==> config.mk <==
export PLATFORM = ihp-sg13g2
export DESIGN_NAME = gpio_input_port
export DESIGN_NICKNAME = d
export VERILOG_FILES = /design/src/rtl/gpio_input_port.sv
export SDC_FILE = /design/constraint.sdc
export NUM_CORES = 1
export LEC_CHECK = 0
export BUFFER_PORTS_ARGS = -buffer_cell sg13g2_buf_2
export CORE_ASPECT_RATIO = 1.25
export CORE_MARGIN = 24
export CORE_UTILIZATION = 57
export CTS_CLUSTER_SIZE = 6
export DETAILED_ROUTE_END_ITERATION = 16
export PLACE_DENSITY = 0.87
export RECOVER_POWER = 50
export REMOVE_ABC_BUFFERS = 1
export SYNTH_ARGS = -nofsm -noshare
export SYNTH_HDL_FRONTEND = slang
export SYNTH_SLANG_ARGS = --single-unit
==> constraint.sdc <==
create_clock -name clk -period 2.38 [get_ports clk]
set_clock_uncertainty 0.15 [all_clocks]
set_input_delay 0.357 -clock clk [delete_from_list [all_inputs] [get_ports clk]]
set_output_delay 0.357 -clock clk [all_outputs]
set_load 0.02 [all_outputs]
==> src/rtl/gpio_input_port.sv <==
// gpio_input_port: memory-mapped GPIO input peripheral.
// Pins pass through a two-flop synchronizer and an optional debounce filter, then an
// edge detector. Detected edges land in sticky write-1-to-clear STATUS bits. A level irq
// is raised while any STATUS bit is unmasked.
// Register map (word index): 0 DATA (RO, filtered level), 1 MASK (RW), 2 STATUS (W1C),
// 3 EDGE_SEL (RW, 0 = rising edge, 1 = falling edge).
// Build option: define DEBOUNCE_EN to add a per-pin debounce filter of DEB_CYCLES cycles.
module gpio_input_port #(
  parameter int WIDTH      = 8,
  parameter int DEB_CYCLES = 16
) (
  input  logic             clk,
  input  logic             reset,
  input  logic [WIDTH-1:0] pins,
  input  logic             bus_sel,
  input  logic [1:0]       bus_addr,
  input  logic             bus_we,
  input  logic             bus_rd,
  input  logic [31:0]      bus_wdata,
  output logic [31:0]      bus_rdata,
  output logic             irq
);

  localparam logic [1:0] ADDR_DATA     = 2'd0;
  localparam logic [1:0] ADDR_MASK     = 2'd1;
  localparam logic [1:0] ADDR_STATUS   = 2'd2;
  localparam logic [1:0] ADDR_EDGE_SEL = 2'd3;

  logic [WIDTH-1:0] sync1_reg;
  logic [WIDTH-1:0] sync2_reg;
  logic [WIDTH-1:0] filt;
  logic [WIDTH-1:0] prev_reg;
  logic [WIDTH-1:0] status_reg;
  logic [WIDTH-1:0] status_next;
  logic [WIDTH-1:0] mask_reg;
  logic [WIDTH-1:0] edge_sel_reg;
  logic [WIDTH-1:0] edge_evt;
  logic [31:0]      rdata_reg;
  logic [31:0]      rdata_next;
  logic             irq_reg;

  logic             wr_en;
  logic             rd_en;
  logic [WIDTH-1:0] wr_bits;
  logic             unused_wdata_bits;

  assign wr_en   = bus_sel & bus_we;
  assign rd_en   = bus_sel & bus_rd;
  assign wr_bits = bus_wdata[WIDTH-1:0];
  // Upper write-data bits have no storage behind them.
  assign unused_wdata_bits = ^bus_wdata;

  // Two-flop synchronizer; nothing sits between the stages.
  always_ff @(posedge clk) begin
    if (reset) begin
      sync1_reg <= '0;
      sync2_reg <= '0;
    end else begin
      sync1_reg <= pins;
      sync2_reg <= sync1_reg;
    end
  end

`ifdef DEBOUNCE_EN
  localparam int CW = (DEB_CYCLES > 2) ? $clog2(DEB_CYCLES) : 1;

  generate
    for (genvar gi = 0; gi < WIDTH; gi++) begin : g_deb
      logic [CW-1:0] count_reg;
      logic          filt_bit_reg;

      // The filtered level only follows sync2 after it has disagreed for DEB_CYCLES
      // consecutive cycles; any agreement restarts the count, dropping short glitches.
      always_ff @(posedge clk) begin
        if (reset) begin
          count_reg    <= '0;
          filt_bit_reg <= 1'b0;
        end else if (sync2_reg[gi] == filt_bit_reg) begin
          count_reg <= '0;
        end else if (count_reg == CW'(DEB_CYCLES - 1)) begin
          filt_bit_reg <= sync2_reg[gi];
          count_reg    <= '0;
        end else begin
          count_reg <= count_reg + CW'(1);
        end
      end

      assign filt[gi] = filt_bit_reg;
    end
  endgenerate
`else
  localparam int deb_cycles_unused = DEB_CYCLES;

  assign filt = sync2_reg;
`endif

  // prev is filt one cycle late, so events come only from real filt transitions and a
  // change of EDGE_SEL alone can never create one.
  always_ff @(posedge clk) begin
    if (reset) begin
      prev_reg <= '0;
    end else begin
      prev_reg <= filt;
    end
  end

  generate
    for (genvar gi = 0; gi < WIDTH; gi++) begin : g_edge
      assign edge_evt[gi] = edge_sel_reg[gi] ? (~filt[gi] &  prev_reg[gi])
                                             : ( filt[gi] & ~prev_reg[gi]);
    end
  endgenerate

  // Sticky status: a write of 1 clears, but a same-cycle event wins over the clear.
  always_comb begin
    status_next = status_reg;
    if (wr_en && (bus_addr == ADDR_STATUS)) begin
      status_next = status_next & ~wr_bits;
    end
    status_next = status_next | edge_evt;
  end

  // Read mux samples current register state; result is held until the next read.
  always_comb begin
    rdata_next = rdata_reg;
    if (rd_en) begin
      rdata_next = '0;
      case (bus_addr)
        ADDR_DATA:     rdata_next[WIDTH-1:0] = filt;
        ADDR_MASK:     rdata_next[WIDTH-1:0] = mask_reg;
        ADDR_STATUS:   rdata_next[WIDTH-1:0] = status_reg;
        ADDR_EDGE_SEL: rdata_next[WIDTH-1:0] = edge_sel_reg;
        default:       rdata_next = '0;
      endcase
    end
  end

  // Control registers, status, read data and interrupt all update together.
  always_ff @(posedge clk) begin
    if (reset) begin
      mask_reg     <= '0;
      edge_sel_reg <= '0;
      status_reg   <= '0;
      rdata_reg    <= '0;
      irq_reg      <= 1'b0;
    end else begin
      if (wr_en && (bus_addr == ADDR_MASK)) begin
        mask_reg <= wr_bits;
      end
      if (wr_en && (bus_addr == ADDR_EDGE_SEL)) begin
        edge_sel_reg <= wr_bits;
      end
      status_reg <= status_next;
      rdata_reg  <= rdata_next;
      irq_reg    <= |(status_reg & mask_reg);
    end
  end

  assign bus_rdata = rdata_reg;
  assign irq       = irq_reg;

endmodule

==> flow_metrics.py <==
metrics = {
    "routing": {
        "postRouteAntennaNets": 0,
        "drt-initial-drc-count": 118,
        "vias": 1979,
        "totalWireLength_microns": 8500,
        "wl_metal2_microns": 4580,
        "wire_per_inst_microns": 22.1,
        "dr_wl_metal3_microns": 3380,
        "via_per_inst": 5.14,
        "route.metal4.wl_microns": 520,
        "dr.pass1.iters": 4,
        "dr.max_layer_used": "Metal5",
        "drc_errors": 0,
    },
    "setup_path": {
        "rrSetupSlack_ps": 1590,
        "critPathMaxStageDelay_ps": 390,
        "crit_cells": 5,
        "critPathBufInv": 1,
        "start_kind": "primary input",
        "critPathTopFamily": "simple AND/OR/NAND/NOR gates",
        "r2r_start": "status_reg[5]",
        "critPathRequiredTime_ps": 2430,
        "r2r_cells": 3,
        "arrival_ps": 1240,
        "worstPathCellList": "buf_1, nor2b_1, nand3_1, nand2_1, a21oi_1",
        "cp_slowest_cell": "nor2b_1",
        "crit_type": "in -> reg",
        "path_max_fanout": 8,
        "rr_endpoint": "irq",
        "endpoint_kind": "flop",
    },
    "sta": {
        "relSlewSlack_pct": 83.4,
        "finalCritPeriodShare_pct": 50.1,
        "hold_violations": 0,
        "max_freq_ghz": 0.838,
        "finalSetupTns_ps": 0,
        "worst_pin_slew_ps": 416,
        "fanout_violations": 1,
        "slew_violations": 0,
        "period_minus_slack_ps": 1190,
        "rsz0062_at_grt": "no",
        "setup_viol": 0,
    },
    "die": {
        "die_area_sq_um": 19600,
        "core_area_sq_um": 8070,
        "io-pin-count": 80,
        "die_w_microns": 130,
        "core.rowCount": 26,
        "tap_cells": 0,
        "die_h_microns": 151,
        "initial_core_util_pct": 59.7,
    },
    "placement": {
        "dp_hpwl_microns": 6350,
        "place.gp.congestion": 0.515,
        "io_buffers": 31,
    },
    "flow_run": {
        "max-cap-violations": 0,
    },
    "hold_path": {
        "hold_class": "in -> reg",
        "whs_path_depth": 2,
        "min_from": "pins[1]",
        "whs_endpoint": "sync1_reg[1]",
    },
    "pwr": {
        "p_int_w": 0.00188,
        "finalPower_w": 0.00224,
        "power_leakage_nw": 167,
        "power_frac_seq_pct": 60.0,
        "clkPwrFrac_pct": 35.1,
        "comb_power_share_pct": 4.9,
        "powerDensity_nw_per_um2": 380,
        "switchingPower_w": 0.000353,
        "ir_drop_v": 0.00252,
        "p_sw_share_pct": 15.8,
    },
    "yosys": {
        "synth-main-ff-cell": "dfrbpq_1",
        "synth_common_cells": "dfrbpq_1, nand2_1, nor2b_1",
        "synth_cells": 274,
        "yosysTopAreaCellShare_pct": 58.0,
        "ys_types": 25,
        "synth_top_area_cell": "dfrbpq_1",
        "yosys_warnings": 1,
        "synth_area_leaders": "dfrbpq_1, nand2_1, nor2b_1",
        "ys_seq_area_share_pct": 58.0,
        "syn_area_per_cell_sq_um": 17.6,
        "synth.most_common_cell": "dfrbpq_1",
        "synth_seq_cells": 57,
        "synth.cell_area_sq_um": 4820,
    },
    "clocking": {
        "numCtsBuffers": 17,
        "cts_max_level": 4,
        "root_buffer": "buf_4",
        "cts_num_sinks": 57,
        "clock_path_buffers": 2,
        "cts_setup_buffers": 0,
        "path_clk_slew_ps": 30,
        "cts_tree": "built",
        "clock_latency_ps": 320,
    },
    "cells_and_area": {
        "nNetsFinal": 427,
        "fill_cells": 367,
        "n_antenna_cell": 0,
        "fin_util_pct": 73.0,
        "syn_to_final_growth_pct": 22.1,
        "drive_above_1_share_pct": 13.0,
    },
    "outcome": {
        "status": "finished, violations left",
        "violations": "fanout limit",
    },
    "global_route": {
        "grt_pass1_wl_microns": 13100,
        "grt_max_degree": 17,
        "antenna_found_initial": 0,
        "overflow": 0,
        "grt_pass1_vias": 1976,
        "grt_use_total_pct": 6.30,
    },
}
-- logic make-up after synthesis --
logic type / count (synthesis) / share of synthesized area, %
AND/OR/NAND/NOR: 116 / 20.0
flip-flops: 57 / 58.0
AO/OA/AOI/OAI: 47 / 9.66
buffers and inverters: 38 / 6.78
multiplexers: 14 / 5.27
other: 2 / 0.301
-- final cells by class --
cell class / instances / area, sq um / share of cell area, %
Tie cell: 81 / 588 / 9.99
Multi-Input combinational cell: 177 / 1680 / 28.5
Clock buffer: 17 / 392 / 6.66
Inverter: 4 / 21.8 / 0.370
Timing Repair Buffer: 42 / 376 / 6.38
Sequential cell: 57 / 2790 / 47.4
Clock inverter: 7 / 38.1 / 0.647
-- repair_timing --
item                      CTS  global route
hold buffers                0             2
resized for setup           0             0
hold endpoints to repair    0             2
-- worst max-delay path by stage --
stage / start / slack, ps / endpoint
global placement: reset / 1030 / edge_sel_reg[4]
finish: bus_addr[1] / 1190 / status_reg[3]
CTS: bus_rdata[7] / 1230 / bus_rdata[7]
detailed placement: reset / 1010 / status_reg[1]
floorplan: bus_addr[0] / 1310 / edge_sel_reg[0]
global route: bus_addr[1] / 1100 / status_reg[7]
-- power groups by stage --
stage | registers [W] | clock network [W] | logic (W)
global route | 0.00134 | 0.000854 | 0.000123
finish | 0.00134 | 0.000785 | 0.000109
floorplan | 0.00135 | 0 | 0.0000633
CTS | 0.00134 | 0.000801 | 0.000105
global placement | 0.00135 | 0 | 0.000102
detailed placement | 0.00135 | 0 | 0.000104
-- stage by stage --
step	cells	hold WS [ps]	setup slack, ps	cell area [sq um]
4_1_cts	383	13.7	1230	5860
3_5_place_dp	359	99.8	1010	5430
5_1_grt	385	0.175	1100	5890
3_3_place_gp	359	98.3	1030	5430
6_report	385	30.2	1190	5890
2_1_floorplan	319	93.2	1310	5090
-- layer usage --
layer   global-route usage, %  vias up
Metal4                      0        2
Metal3                   8.76       63
Metal5                      0        -
Metal2                   17.7      837
Metal1                      -     1077
-- layout by cell type (no fill, tap or decap) --
master         Yosys  routed
inv_1              4      11
nor2_2             2       1
mux2_1            14      14
buf_4              2       1
nand2_1           55      55
dfrbpq_1          57      57
a221oi_1           1       1
nor3_1             1       1
buf_1             28      11
tielo              1      24
buf_8              0      16
a22oi_1           19      19
nand4_1            1       1
buf_2              3      29
nand3_1            9       9
and2_1             2       2
or2_1              1       1
tiehi              1      57
nor2b_1           32      33
dlygate4sd3_1      0       2
nor3_2             2       2
a21oi_1           25      25
nor2_1             9      10
nand2b_2           1       1
o21ai_1            2       2
Note: power is estimated with default switching activity, not from simulation.
